===== src/rtl/s2p_sync_ctrl_if.sv =====
// Handshake/bus bundle between the serial_parallel deserializer side and the
// word-alignment/lock controller. Port names are kept from the original block.
interface s2p_sync_ctrl_if;
  logic [9:0] WORD_IN;
  logic       WORD_STB;
  logic       CODE_ERR;
  logic [9:0] DATA_OUT;
  logic       VALID;
  logic       LOCKED;
  logic       BIT_SLIP;
  logic [7:0] LOCK_LOSS_CNT;

  // Deserializer/decoder side: supplies words, observes alignment results.
  modport master (
    output WORD_IN, WORD_STB, CODE_ERR,
    input  DATA_OUT, VALID, LOCKED, BIT_SLIP, LOCK_LOSS_CNT
  );

  // Controller side.
  modport slave (
    input  WORD_IN, WORD_STB, CODE_ERR,
    output DATA_OUT, VALID, LOCKED, BIT_SLIP, LOCK_LOSS_CNT
  );
endinterface


===== src/rtl/s2p_sync_ctrl.sv =====
// Word-alignment and lock controller for the 10-bit deserializer.
// Hunts for a comma (either disparity), slips the word boundary after a run of
// non-comma words, locks after a comma train and forwards words while locked.
// Optional lock-loss statistics counter: define SYNC_CTRL_STATS_EN.
module s2p_sync_ctrl #(
  parameter logic [9:0]  COMMA        = 10'b0011111010,
  parameter int unsigned LOCK_COUNT   = 4,
  parameter int unsigned ERR_LIMIT    = 3,
  parameter int unsigned HUNT_TIMEOUT = 16
) (
  input logic          CLK,
  input logic          RESET,
  s2p_sync_ctrl_if.slave bus
);

  typedef enum logic [1:0] {
    ST_HUNT   = 2'd0,
    ST_SLIP   = 2'd1,
    ST_CHECK  = 2'd2,
    ST_LOCKED = 2'd3
  } state_e;

  // Terminal counts: the counters hold "events seen so far", so the event that
  // completes a run is detected when the counter already equals N-1.
  localparam logic [7:0] HUNT_LAST = 8'(HUNT_TIMEOUT - 1);
  localparam logic [3:0] LOCK_LAST = 4'(LOCK_COUNT - 1);
  localparam logic [3:0] ERR_LAST  = 4'(ERR_LIMIT - 1);

  state_e     state_q, state_d;
  logic [7:0] hunt_cnt_q, hunt_cnt_d;
  logic [3:0] com_cnt_q, com_cnt_d;
  logic [3:0] err_cnt_q, err_cnt_d;
  logic [9:0] data_q, data_d;
  logic       valid_q, valid_d;
  logic       locked_q, locked_d;
  logic       bit_slip_q, bit_slip_d;
  logic       lock_lost;
  logic       is_com;

  // Errored words never count as commas, regardless of their bit pattern.
  assign is_com = !bus.CODE_ERR && ((bus.WORD_IN == COMMA) || (bus.WORD_IN == ~COMMA));

  // Next-state, counter and output computation.
  always_comb begin
    state_d    = state_q;
    hunt_cnt_d = hunt_cnt_q;
    com_cnt_d  = com_cnt_q;
    err_cnt_d  = err_cnt_q;
    data_d     = data_q;
    valid_d    = 1'b0;
    lock_lost  = 1'b0;
    unique case (state_q)
      ST_HUNT: begin
        if (bus.WORD_STB) begin
          if (is_com) begin
            state_d    = ST_CHECK;
            com_cnt_d  = 4'd1;
            hunt_cnt_d = '0;
          end else if (hunt_cnt_q == HUNT_LAST) begin
            state_d    = ST_SLIP;
            hunt_cnt_d = '0;
          end else begin
            hunt_cnt_d = hunt_cnt_q + 8'd1;
          end
        end
      end
      ST_SLIP: begin
        state_d = ST_HUNT;
      end
      ST_CHECK: begin
        if (bus.WORD_STB) begin
          if (is_com) begin
            if (com_cnt_q == LOCK_LAST) begin
              state_d   = ST_LOCKED;
              com_cnt_d = '0;
              err_cnt_d = '0;
            end else begin
              com_cnt_d = com_cnt_q + 4'd1;
            end
          end else begin
            state_d   = ST_HUNT;
            com_cnt_d = '0;
          end
        end
      end
      ST_LOCKED: begin
        if (bus.WORD_STB) begin
          data_d  = bus.WORD_IN;
          valid_d = 1'b1;
          if (bus.CODE_ERR) begin
            if (err_cnt_q == ERR_LAST) begin
              state_d    = ST_HUNT;
              err_cnt_d  = '0;
              hunt_cnt_d = '0;
              lock_lost  = 1'b1;
            end else begin
              err_cnt_d = err_cnt_q + 4'd1;
            end
          end else begin
            err_cnt_d = '0;
          end
        end
      end
      default: state_d = ST_HUNT;
    endcase
    locked_d   = (state_d == ST_LOCKED);
    bit_slip_d = (state_d == ST_SLIP);
  end

  // State, counters and registered outputs.
  always_ff @(posedge CLK) begin
    if (!RESET) begin
      state_q    <= ST_HUNT;
      hunt_cnt_q <= '0;
      com_cnt_q  <= '0;
      err_cnt_q  <= '0;
      data_q     <= '0;
      valid_q    <= 1'b0;
      locked_q   <= 1'b0;
      bit_slip_q <= 1'b0;
    end else begin
      state_q    <= state_d;
      hunt_cnt_q <= hunt_cnt_d;
      com_cnt_q  <= com_cnt_d;
      err_cnt_q  <= err_cnt_d;
      data_q     <= data_d;
      valid_q    <= valid_d;
      locked_q   <= locked_d;
      bit_slip_q <= bit_slip_d;
    end
  end

  assign bus.DATA_OUT = data_q;
  assign bus.VALID    = valid_q;
  assign bus.LOCKED   = locked_q;
  assign bus.BIT_SLIP = bit_slip_q;

`ifdef SYNC_CTRL_STATS_EN
  logic [7:0] loss_cnt_q, loss_cnt_d;

  // Saturating count of error-induced lock losses.
  always_comb begin
    loss_cnt_d = loss_cnt_q;
    if (lock_lost && (loss_cnt_q != 8'hFF)) loss_cnt_d = loss_cnt_q + 8'd1;
  end

  // Lock-loss counter register.
  always_ff @(posedge CLK) begin
    if (!RESET) loss_cnt_q <= '0;
    else        loss_cnt_q <= loss_cnt_d;
  end

  assign bus.LOCK_LOSS_CNT = loss_cnt_q;
`else
  logic unused_lock_lost;
  assign unused_lock_lost  = lock_lost;
  assign bus.LOCK_LOSS_CNT = 8'h00;
`endif

endmodule

===== src/flat_wrapper.sv =====
// flat-port wrapper written by rule: the top's interface ports become plain ports
module s2p_sync_ctrl_flat 
#(
  parameter logic [9:0]  COMMA        = 10'b0011111010,
  parameter int unsigned LOCK_COUNT   = 4,
  parameter int unsigned ERR_LIMIT    = 3,
  parameter int unsigned HUNT_TIMEOUT = 16
)
  (CLK, RESET, bus_WORD_IN, bus_WORD_STB, bus_CODE_ERR, bus_DATA_OUT, bus_VALID, bus_LOCKED, bus_BIT_SLIP, bus_LOCK_LOSS_CNT);
  s2p_sync_ctrl_if bus_i ();
  input logic CLK;
  input logic RESET;
  input wire logic [$bits(bus_i.WORD_IN)-1:0] bus_WORD_IN;
  input wire logic [$bits(bus_i.WORD_STB)-1:0] bus_WORD_STB;
  input wire logic [$bits(bus_i.CODE_ERR)-1:0] bus_CODE_ERR;
  output wire logic [$bits(bus_i.DATA_OUT)-1:0] bus_DATA_OUT;
  output wire logic [$bits(bus_i.VALID)-1:0] bus_VALID;
  output wire logic [$bits(bus_i.LOCKED)-1:0] bus_LOCKED;
  output wire logic [$bits(bus_i.BIT_SLIP)-1:0] bus_BIT_SLIP;
  output wire logic [$bits(bus_i.LOCK_LOSS_CNT)-1:0] bus_LOCK_LOSS_CNT;
  assign bus_i.WORD_IN = bus_WORD_IN;
  assign bus_i.WORD_STB = bus_WORD_STB;
  assign bus_i.CODE_ERR = bus_CODE_ERR;
  assign bus_DATA_OUT = bus_i.DATA_OUT;
  assign bus_VALID = bus_i.VALID;
  assign bus_LOCKED = bus_i.LOCKED;
  assign bus_BIT_SLIP = bus_i.BIT_SLIP;
  assign bus_LOCK_LOSS_CNT = bus_i.LOCK_LOSS_CNT;
  s2p_sync_ctrl #(.COMMA(COMMA), .LOCK_COUNT(LOCK_COUNT), .ERR_LIMIT(ERR_LIMIT), .HUNT_TIMEOUT(HUNT_TIMEOUT)) u_core (.CLK(CLK), .RESET(RESET), .bus(bus_i));
endmodule

===== config.mk =====
export PLATFORM = ihp-sg13g2
export DESIGN_NAME = s2p_sync_ctrl_flat
export DESIGN_NICKNAME = d
export VERILOG_FILES = /design/src/rtl/s2p_sync_ctrl_if.sv /design/src/rtl/s2p_sync_ctrl.sv /design/src/flat_wrapper.sv
export SDC_FILE = /design/constraint.sdc
export NUM_CORES = 1
export LEC_CHECK = 0
export ABC_AREA = 0
export BUFFER_PORTS_ARGS = -buffer_cell sg13g2_buf_2
export CORE_UTILIZATION = 37
export DETAILED_ROUTE_END_ITERATION = 7
export PLACE_DENSITY = 0.64
export SYNTH_ARGS = -nofsm -noshare
export SYNTH_HDL_FRONTEND = slang
export SYNTH_SLANG_ARGS = --single-unit

===== constraint.sdc =====
create_clock -name CLK -period 1.1 [get_ports CLK]
set_input_delay 0.165 -clock CLK [delete_from_list [all_inputs] [get_ports CLK]]
set_output_delay 0.165 -clock CLK [all_outputs]
set_load 0.01 [all_outputs]

Word-level counts from Yosys, hierarchy flattened. Index checks and enable logic that the tools add are counted.

Memories kept: 0. Latch bits: 0. Input bits: 14. Register bits after elaboration: 31. Output and inout port bits: 21. Bits in read-only memories: 0. Memory bits (writable): 0.

Mux-type cells: 31. Reductions and logical operators: 12. Bitwise gates (word level): 0. Multipliers: 0. Add/sub/neg operators: 3. Equal/unequal tests: 18. Divide/modulo/power cells: 0. Magnitude comparators: 0. Shifts and indexed selects: 0.

Operators by type and width (number): 2-to-1 mux 8 bit (6); 2-to-1 mux 4 bit (11); 2-to-1 mux 2 bit (9); case mux 4 bit (2 select lines) (2); case mux 8 bit (2 select lines) (1); == test 10 bit (second input constant) (1); == test 10 x 8 -> 1 bit (second input constant) (1); AND reduction 5 bit (2); adder 4 x 1 -> 4 bit (second input constant) (2); adder 8 x 1 -> 8 bit (second input constant) (1); == test 4 x 2 -> 1 bit (second input constant) (2); == test 8 x 4 -> 1 bit (second input constant) (1); inequality test 2 x 1 -> 1 bit (second input constant) (4); inequality test 2 bit (second input constant) (4); case mux 2 bit (4 select lines) (1); == test 2 bit (second input constant) (3); nonzero test 2 bit (3); == test 2 x 1 -> 1 bit (second input constant) (2); AND reduction 2 bit (2); AND reduction 4 bit (1); logical NOT 2 bit (1); logical AND 1 bit (1); logical NOT 1 bit (1); logical OR 1 bit (1); 2-to-1 mux 1 bit (1).

Depth between registers and ports, before layout. Gate-level depths: netlist (run 1).

Depth after elaboration: 7. Gate-level depth with buffers: 7. Depth with buffers taken out: 5.

Worst setup path before layout (run 1). OpenSTA, ideal clock, no wires.

Path type: input -> register. From: input port bus_WORD_STB. To: register u_core.hunt_cnt_q[5]. Stages on the path: 7. Slack: 0.046 ns. Setup time: 0.128 ns. Arrival time: 0.925 ns. Path through: buf_8 > nand4_1 > or3_1 > and2_1 > buf_4 > o21ai_1 > nor2_1.

Cells in the longest elaborated chain, start to end: 2.

Ends and longest elaborated chain: start, declared (line flat_wrapper.sv:14) `input wire logic [$bits(bus_i.WORD_STB)-1:0] bus_WORD_STB;`; inequality test 2 bit (no source line); AND reduction 5 bit (no source line) (*); end signal, assigned (line s2p_sync_ctrl.sv:123) `hunt_cnt_q <= hunt_cnt_d;`; end, declared (line s2p_sync_ctrl.sv:30) `logic [7:0] hunt_cnt_q, hunt_cnt_d;`.

Every way passes the cells marked *; elsewhere a longest branch is shown, timed or not. A chain may end at the register's enable or synchronous reset.

Worst setup path in the final report (run 1).
From: register u_core.state_q[0]. To: register u_core.hunt_cnt_q[6].

Cells in the longest elaborated chain, start to end: 3.

Ends and longest elaborated chain: start, declared (line s2p_sync_ctrl.sv:29) `state_e state_q, state_d;`; start signal, assigned (line s2p_sync_ctrl.sv:122) `state_q <= state_d;`; == test 2 bit or logical NOT 2 bit (tied branches) (line s2p_sync_ctrl.sv:52) `unique case (state_q)`; inequality test 2 x 1 -> 1 bit (no source line), or another cell as far along; AND reduction 5 bit (no source line).

Several ways; a longest one is shown, not always the timed one.

==> run_results.csv, run 1 <==
group,metric,value,unit
power,max-vdd-ir-drop,4.28,mV
drt,wl_metal3,2600,um
timing,finalCritPeriodShare,93.0,%
power,p_sw,327,uW
timing,setup_viol,0,
drt,routed_via_density,5.28,
timing,fin_worst_skew,0.00575,ns
worst_setup_path,cp.arrival,1.12,ns
cells_and_area,antenna_cells,0,
drt,wl,5790,um
place,post_dp_cell_area,0.00389,mm2
timing,maxSlewViolCount,0,
drt,top_layer_used,"Metal4",
timing,max_freq,978,MHz
power,switching_share,14.9,%
power,p_int,1.87,mW
cells_and_area,post-route-util,48.2,%
power,clock_power_share,25.5,%
drt,drcViolationCount,0,
drt,dr_total_vias,1599,
cts,cts_tree,"built",
cts,path_clk_slew,0.04,ns
logic_synthesis,synth.distinct_cells,30,
logic_synthesis,muxShareOfSynthArea,5.62,%
power,pwr-share-comb,4.6,%
cells_and_area,final_area,0.00405,mm2
floorplanning,core,0.00840,mm2
floorplanning,tap_cells,0,
run_status,outcome,"finished, final reports clean",
timing,drv_fanout,0,
floorplanning,num_rows,24,
cts,clk-insertion-delay-late,0.22,ns
cells_and_area,syn_to_final_growth,25.5,%
place,routabilityCongestion,0.475,
grt,antenna_found_initial,0,
worst_hold_path,hold_path.class,"in -> reg",
logic_synthesis,synth_compound_area_share,12.4,%
cells_and_area,drive_above_1_share,15.8,%
floorplanning,die_w,128,um
worst_setup_path,cp-start-kind,"register",
logic_synthesis,synth_area_leaders,"dfrbpq_1 47%, mux2_1 5.6%, nand2_1 4.9%",
timing,final-hold-violation-count,0,
floorplanning,ios,35,
cells_and_area,n_fill_cell,521,
drt,wl_per_cell,19.1,um
power,p_per_area,542,mW/mm2
logic_synthesis,ys_ff_latch,31,
cts,cts-root-buf,"buf_4",
logic_synthesis,synthSimpleGateAreaFrac,28.8,%
logic_synthesis,yosysSeqAreaShare,47.1,%
timing,finalWorstPathRequiredPeriod,1.02,ns
logic_synthesis,avgSynthCellArea,15.7,um2
drt,dr.first_iter.drc_count,98,
timing,slew_headroom,91.5,%
worst_setup_path,critical_path_class,"reg -> reg",
grt,grt_overflow_total,0,
cells_and_area,finalNonFillerCells,303,
floorplanning,die_area,0.0165,mm2
grt,grtUsageTotal,5.24,%
floorplanning,start_util,38.4,%
logic_synthesis,synth_cells,206,
floorplanning,die_h,128,um
drt,metal2Wirelength,2990,um
grt,grt_first_pass_wirelength,9240,um
drt,firstDrtPassIters,4,
place,port_buffers,26,
cts,clock_path_buffers,2,
power,power.leakage,285,nW
worst_setup_path,crit_required,1.20,ns
drt,route.metal4.wl,199,um
grt,grt_max_degree,9,
logic_synthesis,syn-cell-area,0.00323,mm2
timing,tightest_slew,0.212,ns
logic_synthesis,synth_comb_area_leader,"simple AND/OR/NAND/NOR gates",
grt,grt_pass1_vias,1655,
worst_setup_path,crit_path_end_kind,"register",
power,sequentialPowerShare,69.9,%
place,hpwl,4670,um
logic_synthesis,synth_top_area_share,47.1,%
worst_setup_path,cp_max_fo,6,
cts,cts.htree.levels,3,
cts,cts_buffers,9,
logic_synthesis,synth_largest_area_cell,"dfrbpq_1",
place,dp.cells,292,
timing,rsz0062_at_grt,"yes",
drt,ant_nets,0,
logic_synthesis,synth_xor_area_share,0.450,%
logic_synthesis,yosysWarnings,1,
run,cap_violations,0,
cts,cts.sinks,31,
cells_and_area,layout.nets,318,
-- what timing repair did --
item                                    CTS  global route
endpoints found under the setup margin    0            12
setup buffers                             0             1
hold buffers                              0             0
resized for setup                         0             7
-- cell type report --
class	count	area [um2]	share of cell area, %
sequential	31	1520	37.6
timing repair buffer	63	519	12.8
inverter	9	49.0	1.21
clock inverter	1	5.44	0.134
tie	39	283	6.99
multi-input combinational	151	1540	38.0
clock buffer	9	131	3.23
-- layout by cell type (no fill, tap or decap), types with 3 or more instances in the layout --
cell	instances
tiehi	31
and2_1	13
mux2_1	10
or3_1	4
buf_2	30
nor2_1	9
tielo	8
buf_1	32
or2_1	7
nor3_1	7
dfrbpq_1	28
nand2_1	22
nand4_1	4
buf_4	10
nand2b_1	8
dfrbpq_2	3
o21ai_1	17
nand3_1	7
nand3b_1	3
and3_1	3
nor2b_1	5
a221oi_1	3
a22oi_1	3
inv_1	10
a21oi_1	14
-- state kept, by name, indices dropped and copies added (netlist names) --
name / flops
u_core.bus.DATA_OUT: 10
u_core.bus.LOCKED: 1
u_core.com_cnt_q: 4
u_core.bus.BIT_SLIP: 1
u_core.state_q: 2
u_core.hunt_cnt_q: 8
u_core.bus.VALID: 1
u_core.err_cnt_q: 4
-- final timing paths --
kind                                        startpoint                endpoint  slack [ns]  depth (start not counted)
worst min-delay path                             RESET     u_core.com_cnt_q[1]        0.16                          3
worst max-delay path                 u_core.state_q[0]    u_core.hunt_cnt_q[6]        0.08                          6
worst min register to register  u_core.bus.DATA_OUT[3]  u_core.bus.DATA_OUT[3]        0.31                          2
worst max register to register       u_core.state_q[0]    u_core.hunt_cnt_q[6]        0.08                          6
-- cells by family after synthesis --
family / after synthesis
AO/OA/AOI/OAI: 41
AND/OR/NAND/NOR: 99
multiplexers: 10
buffers and inverters: 22
flip-flops: 31
XOR/XNOR: 1
other: 2
-- power by group through the flow --
stage / logic, mW / registers [mW] / clock network [mW]
after global routing: 0.114 / 1.53 / 0.629
after CTS: 0.0977 / 1.53 / 0.581
after detailed placement: 0.0974 / 1.55 / 0
after floorplan: 0.0608 / 1.55 / 0
after global placement: 0.0966 / 1.55 / 0
final: 0.101 / 1.53 / 0.560
-- routing by layer --
layer / vias to the layer above / global-route usage, %
Metal1: 887 / -
Metal2: 684 / 13.1
Metal3: 28 / 8.28
Metal4: 0 / 0.145
Metal5: - / 0
-- synthesized netlist by cell type, drive strengths merged --
cell type  number
nand2          22
and2           14
nand3b          3
inv             9
or4             2
nor2b           5
nor4            3
dfrbpq         31
and4            1
nor3            7
and3            3
xnor2           1
or2             7
nand4           4
tielo           1
tiehi           1
o21ai          17
nand3           7
nand2b          8
mux2           10
buf            13
a22oi           3
a21o            2
a21oi          16
a221oi          3
or3             4
nor2            9
-- worst max-delay path, cell delays in order, from the launching register on --
cell and delay [ns]:
dfrbpq_2 0.21, nand4_1 0.11, or3_1 0.19, and2_2 0.12, o21ai_1 0.09, buf_2 0.13
a21oi_1 0.04
-- stage by stage --
step	worst slack [ns]	setup TNS, ns	total power, mW	hold slack (ns)
6_report	0.0773	0	2.19	0.161
5_1_grt	-0.0367	-0.224	2.28	0.149
4_1_cts	0.0158	0	2.21	0.154
3_5_place_dp	-0.0562	-0.419	1.65	0.306
3_3_place_gp	-0.0492	-0.180	1.65	0.302
2_1_floorplan	0.0463	0	1.61	0.287
Power figures use the tool's default switching activity.
==> run 2, diff against run 1 <==
--- a/config.mk
+++ b/config.mk
@@ -7,9 +7,10 @@
 export LEC_CHECK = 0
 export ABC_AREA = 0
 export BUFFER_PORTS_ARGS = -buffer_cell sg13g2_buf_2
+export CORE_MARGIN = 24
 export CORE_UTILIZATION = 37
 export DETAILED_ROUTE_END_ITERATION = 7
-export PLACE_DENSITY = 0.64
+export PLACE_DENSITY = 0.62
 export SYNTH_ARGS = -nofsm -noshare
 export SYNTH_HDL_FRONTEND = slang
 export SYNTH_SLANG_ARGS = --single-unit
==> constraint.sdc (replaced) <==
create_clock -name CLK -period 1.08 [get_ports CLK]
set_input_delay 0.162 -clock CLK [delete_from_list [all_inputs] [get_ports CLK]]
set_output_delay 0.162 -clock CLK [all_outputs]
set_load 0.01 [all_outputs]
==> run 2 against run 1 <==
- count of clock-buffer cells in the layout unchanged
- clock skew is essentially flat
- highest routed layer unchanged
- critical path depth is the same
- routed wire length rose by 7.7%
- non-clock buffer count is 12 higher
- first-iteration DRC count shrank 3.1%
- clock power up 1%
- largest cell class unchanged
==> run_results.csv, run 2 (same netlist as run 1, synthesis figures left out) <==
group,metric,value,unit
cells_and_area,layout.nets,330,
cells_and_area,post-route-util,49.2,%
cells_and_area,multiInputGateArea,0.00155,mm2
floorplanning,die_w,141,um
place,port_buffers,26,
place,hpwl,5040,um
cells_and_area,final_common_cell,"buf_1",
timing,fin_worst_skew,0.00525,ns
power,power.leakage,279,nW
drt,metal2Wirelength,3250,um
cells_and_area,seq_area,0.00152,mm2
cells_and_area,drive_above_1_share,16.8,%
grt,grt_max_degree,9,
place,preCtsSetupSlack,-0.0736,ns
floorplanning,ios,35,
floorplanning,tap_cells,0,
cts,cts.htree.levels,3,
drt,wl,6230,um
worst_setup_path,crit_path_frequent_cell,"a21oi_1",
power,max-vdd-ir-drop,4.61,mV
timing,max_freq,967,MHz
timing,slew_headroom,90.5,%
cells_and_area,syn_to_final_growth,29.0,%
cells_and_area,largest_reg_flops,10,
floorplanning,num_rows,24,
grt,grtUsageTotal,4.58,%
timing,tightest_slew,0.239,ns
timing,drv_fanout,0,
worst_hold_path,hold_path.class,"in -> reg",
cells_and_area,final_cell_mix,"42 x buf_1, 31 x buf_2, 31 x tiehi, 28 x dfrbpq_1, 20 x nand2_1",
worst_setup_path,slowest_stage,"dfrbpq_2",
worst_setup_path,max_stage_delay,0.20,ns
timing,setup_viol,0,
floorplanning,die_h,141,um
floorplanning,start_util,38.2,%
worst_setup_path,cp-start-kind,"register",
timing,finalWorstPathRequiredPeriod,1.03,ns
run,cap_violations,0,
cells_and_area,antenna_cells,0,
grt,antenna_found_initial,0,
timing,rsz0062_at_grt,"yes",
grt,grt_first_pass_wirelength,10000,um
floorplanning,die_area,0.0200,mm2
grt,grt_pass1_vias,1734,
worst_hold_path,holdPathStages,3,
drt,dr_total_vias,1673,
power,p_per_area,538,mW/mm2
worst_setup_path,cp_max_fo,3,
timing,setup_ws,0.0461,ns
drt,routed_via_density,5.31,
timing,maxSlewViolCount,0,
drt,wl_per_cell,19.8,um
cells_and_area,n_fill_cell,527,
timing,setup_tns,0,ns
worst_setup_path,critical_path_class,"reg -> reg",
cts,cts_buffers,9,
cts,clock_path_buffers,2,
run_status,outcome,"finished, final reports clean",
worst_setup_path,crit_path_end_kind,"register",
worst_setup_path,reg2reg_depth,6,
cts,cts.sinks,31,
timing,finalCritPeriodShare,95.7,%
worst_setup_path,cp.arrival,1.13,ns
drt,firstDrtPassIters,4,
worst_setup_path,crit_chain,"nand4_1 -> or3_1 -> buf_1 -> a21oi_1 -> nand3b_1 -> a21oi_1",
grt,grt_overflow_total,0,
cts,path_clk_slew,0.04,ns
drt,ant_nets,0,
worst_setup_path,crit_required,1.17,ns
cts,clk-insertion-delay-late,0.22,ns
worst_setup_path,reg2reg_from,"u_core.state_q[0]",
cts,cts_tree,"built",
timing,final-hold-violation-count,0,
drt,dr.first_iter.drc_count,95,
drt,wl_metal3,2860,um
worst_hold_path,hold_start,"RESET",
drt,drcViolationCount,0,
drt,route.metal4.wl,124,um
floorplanning,core,0.00845,mm2
worst_setup_path,critPathLaunch,"u_core.state_q[0]",
place,routabilityCongestion,0.497,
cts,cts-root-buf,"buf_4",
cts,holdBufCountCts,0,
run 2: changes by cell type in the layout (fill, tap and decap cells not counted), sizes merged:
cell / delta
buf: +12
run 2: report_power, final:
group          total, mW  switching (mW)  internal (mW)
combinational      0.111          0.0686         0.0422
sequential          1.56         0.00333           1.56
clock              0.567           0.261          0.306
run 2: final timing paths:
check                            to  slack (ns)
max            u_core.hunt_cnt_q[6]        0.05
min             u_core.com_cnt_q[1]        0.19
max reg2reg    u_core.hunt_cnt_q[6]        0.05
min reg2reg  u_core.bus.DATA_OUT[3]        0.31
run 2: area by class of cell:
| type | count | area share, % |
|---|---|---|
| Multi-Input combinational cell | 151 | 37.3 |
| Sequential cell | 31 | 36.6 |
| Timing Repair Buffer | 75 | 14.8 |
| Tie cell | 39 | 6.80 |
| Clock buffer | 9 | 3.14 |
| Inverter | 9 | 1.18 |
| Clock inverter | 1 | 0.131 |
run 2: worst max-delay path, delay by kind of cell, from the launching register on:
| kind | cells | cell delay [ns] |
|---|---|---|
| AND/OR/NAND/NOR | 3 | 0.40 |
| AO/OA/AOI/OAI | 2 | 0.21 |
| buffers and inverters | 1 | 0.10 |
| flip-flops | 1 | 0.20 |
run 2: timing repair:
action | 4_1_cts | 5_1_grt
endpoints found under the setup margin | 0 | 15
gates resized for setup | 0 | 9
setup buffers | 0 | 1
run 2: per-layer routing:
| layer | up-vias | track usage (%) | share of wire, % |
|---|---|---|---|
| Metal2 | 726 | 11.5 | 52 |
| Metal4 | 0 | 0 | 2.0 |
| Metal5 | - | 0 | 0 |
| Metal1 | 917 | - | - |
| Metal3 | 30 | 7.29 | 46 |
run 2: through the flow:
stage / power, mW / instances / hold WS, ns / area (um2)
2_1_floorplan: 1.64 / 243 / 0.287 / 3490
3_3_place_gp: 1.68 / 304 / 0.299 / 3980
3_5_place_dp: 1.68 / 304 / 0.305 / 3980
4_1_cts: 2.26 / 314 / 0.188 / 4120
5_1_grt: 2.33 / 315 / 0.184 / 4160
6_report: 2.24 / 315 / 0.192 / 4160
==> run 3, diff against run 2 <==
--- a/config.mk
+++ b/config.mk
@@ -7,10 +7,11 @@
 export LEC_CHECK = 0
 export ABC_AREA = 0
 export BUFFER_PORTS_ARGS = -buffer_cell sg13g2_buf_2
+export CAP_MARGIN = 40
 export CORE_MARGIN = 24
-export CORE_UTILIZATION = 37
+export CORE_UTILIZATION = 50
 export DETAILED_ROUTE_END_ITERATION = 7
-export PLACE_DENSITY = 0.62
+export PLACE_DENSITY = 0.79
 export SYNTH_ARGS = -nofsm -noshare
 export SYNTH_HDL_FRONTEND = slang
 export SYNTH_SLANG_ARGS = --single-unit
==> run 3 against run 2 <==
- global-route usage increased by 0.76 points
- design area grew 0.39%
- largest cell class unchanged
- routed wire length shrank 1.1%
- combinational power barely moved
- worst hold slack gained 0.0030 ns
- first-iteration DRC count up 17%
- clock power shrank 0.9%
- cell count fell by 0.63%
- sequential share of layout area shrank 0.19 points
- critical path type unchanged
==> run_results.csv, run 3 (same netlist as run 1, synthesis figures left out) <==
group,metric,value,unit
timing,setup_viol,0,
timing,finalCritPeriodShare,95.5,%
cts,clk-insertion-delay-late,0.22,ns
cells_and_area,n_fill_cell,307,
timing,setup_ws,0.0489,ns
worst_setup_path,crit_path_end_kind,"register",
cells_and_area,post-route-util,68.9,%
timing,maxSlewViolCount,0,
worst_setup_path,max_stage_delay,0.20,ns
worst_hold_path,holdPathStages,3,
floorplanning,tap_cells,0,
cells_and_area,multiInputGateArea,0.00157,mm2
power,max-vdd-ir-drop,6.72,mV
worst_setup_path,crit_required,1.18,ns
worst_hold_path,worst_hold_path.endpoint,"u_core.err_cnt_q[3]",
power,p_per_area,535,mW/mm2
grt,grt_pass1_vias,1639,
place,routabilityCongestion,0.478,
grt,use_metal4,0,%
drt,dr_total_vias,1658,
grt,grt_first_pass_wirelength,9600,um
drt,wl_per_cell,19.7,um
cells_and_area,final_common_cell,"buf_1",
timing,drv_fanout,0,
timing,setup_tns,0,ns
cts,cts-root-buf,"buf_4",
timing,rsz0062_at_grt,"yes",
drt,dr.first_iter.drc_count,111,
cells_and_area,seq_area,0.00152,mm2
worst_setup_path,reg2reg_from,"u_core.state_q[0]",
run,cap_violations,0,
floorplanning,core,0.00606,mm2
cells_and_area,layout.nets,328,
place,port_buffers,26,
cells_and_area,largest_reg_flops,10,
worst_setup_path,reg2reg_depth,6,
worst_setup_path,critical_path_class,"reg -> reg",
drt,wl,6160,um
cts,cts_tree,"built",
cells_and_area,final_cell_mix,"39 x buf_1, 32 x buf_2, 31 x tiehi, 29 x dfrbpq_1, 19 x nand2_1",
cts,cts.htree.levels,3,
floorplanning,ios,35,
worst_setup_path,cp-start-kind,"register",
cells_and_area,syn_to_final_growth,29.5,%
cts,clock_path_buffers,2,
worst_setup_path,cp.arrival,1.13,ns
power,clock_power_share,25.1,%
drt,ant_nets,0,
grt,antenna_found_initial,0,
power,power.leakage,136,nW
power,pwr-share-comb,5.1,%
grt,grt.metal2_usage,13.5,%
worst_setup_path,r2r-end,"u_core.hunt_cnt_q[6]",
cts,holdBufCountCts,0,
timing,tightest_slew,0.224,ns
worst_setup_path,r2r_setup_slack,0.05,ns
timing,fin_worst_skew,0.00552,ns
drt,firstDrtPassIters,4,
power,switching_share,14.6,%
drt,drcViolationCount,0,
worst_setup_path,slowest_stage,"dfrbpq_2",
cells_and_area,finalNonFillerCells,313,
grt,grt_overflow_total,0,
grt,grt_util_metal3,8.44,%
floorplanning,start_util,53.2,%
grt,grtUsageTotal,5.34,%
place,preCtsSetupSlack,-0.108,ns
power,p_int,1.91,mW
worst_hold_path,hold_path.class,"in -> reg",
cts,path_clk_slew,0.04,ns
cts,cts.sinks,31,
place,hpwl,5050,um
timing,final-hold-violation-count,0,
power,sequentialPowerShare,69.8,%
floorplanning,die_w,128,um
run_status,outcome,"finished, final reports clean",
place,dp.cells,298,
worst_setup_path,crit_chain,"nand4_1 -> or3_1 -> buf_2 -> a21oi_2 -> nand3b_1 -> a21oi_2",
timing,slew_headroom,91.1,%
timing,max_freq,970,MHz
power,p_sw,328,uW
worst_setup_path,crit_path_frequent_cell,"a21oi_2",
cells_and_area,antenna_cells,0,
grt,busiest_layer,"Metal2",
timing,finalWorstPathRequiredPeriod,1.03,ns
floorplanning,num_rows,20,
grt,grt_max_degree,9,
worst_setup_path,cp_max_fo,3,
floorplanning,die_area,0.0165,mm2
worst_hold_path,hold_start,"RESET",
cts,cts_buffers,9,
floorplanning,die_h,128,um
drt,routed_via_density,5.30,
cells_and_area,drive_above_1_share,18.5,%
## run 3: cell count changes in the layout (fill, tap and decap cells not counted), sizes merged
| cell | delta |
|---|---|
| buf | -2 |
## run 3: layout make-up
class	instances	share of cell area (%)
clock inverter	1	0.130
timing repair buffer	73	14.6
tie	39	6.78
clock buffer	9	3.13
multi-input combinational	151	37.7
sequential	31	36.4
inverter	9	1.22
## run 3: critical path: cells and delay by family (launching register included)
kind,cells,cell delay (ns)
simple gates,3,0.42
flops,1,0.20
compound gates,2,0.18
buf+inv,1,0.11
## run 3: what timing repair did
| item | in CTS | in global routing |
|---|---|---|
| hold endpoints to repair | 0 | 0 |
| setup buffers | 0 | 5 |
| pin swaps | 0 | 10 |
| setup endpoints to repair | 4 | 13 |
| gates resized for setup | 4 | 15 |
## run 3: layer usage
layer / wire length (um) / vias up / share of wire (%)
Metal5: 0 / - / 0
Metal4: 202 / 0 / 3.3
Metal3: 2670 / 45 / 43
Metal2: 3290 / 703 / 53
Metal1: - / 910 / -
## run 3: worst max-delay path by stage
stage	from	end	cells past startpoint
after floorplan	bus_WORD_STB	u_core.hunt_cnt_q[5]	7
after global placement	bus_WORD_IN[5]	u_core.err_cnt_q[1]	6
after detailed placement	bus_WORD_IN[5]	u_core.err_cnt_q[2]	6
after CTS	u_core.state_q[0]	u_core.hunt_cnt_q[4]	7
after global routing	u_core.state_q[0]	u_core.hunt_cnt_q[4]	6
final	u_core.state_q[0]	u_core.hunt_cnt_q[6]	6
## run 3: power by group through the flow
stage                     logic (mW)  clock network, mW  registers [mW]
final                          0.113              0.562            1.56
after global routing           0.127              0.625            1.56
after CTS                      0.103              0.577            1.56
after detailed placement       0.103                  0            1.58
after global placement         0.100                  0            1.58
after floorplan               0.0619                  0            1.58
## run 3: stage by stage
stage | hold slack (ns) | instance area [um2] | power, mW
after floorplan | 0.287 | 3490 | 1.64
after global placement | 0.297 | 3930 | 1.68
after detailed placement | 0.316 | 3930 | 1.68
after CTS | 0.193 | 4080 | 2.24
after global routing | 0.199 | 4180 | 2.31
final | 0.195 | 4180 | 2.24
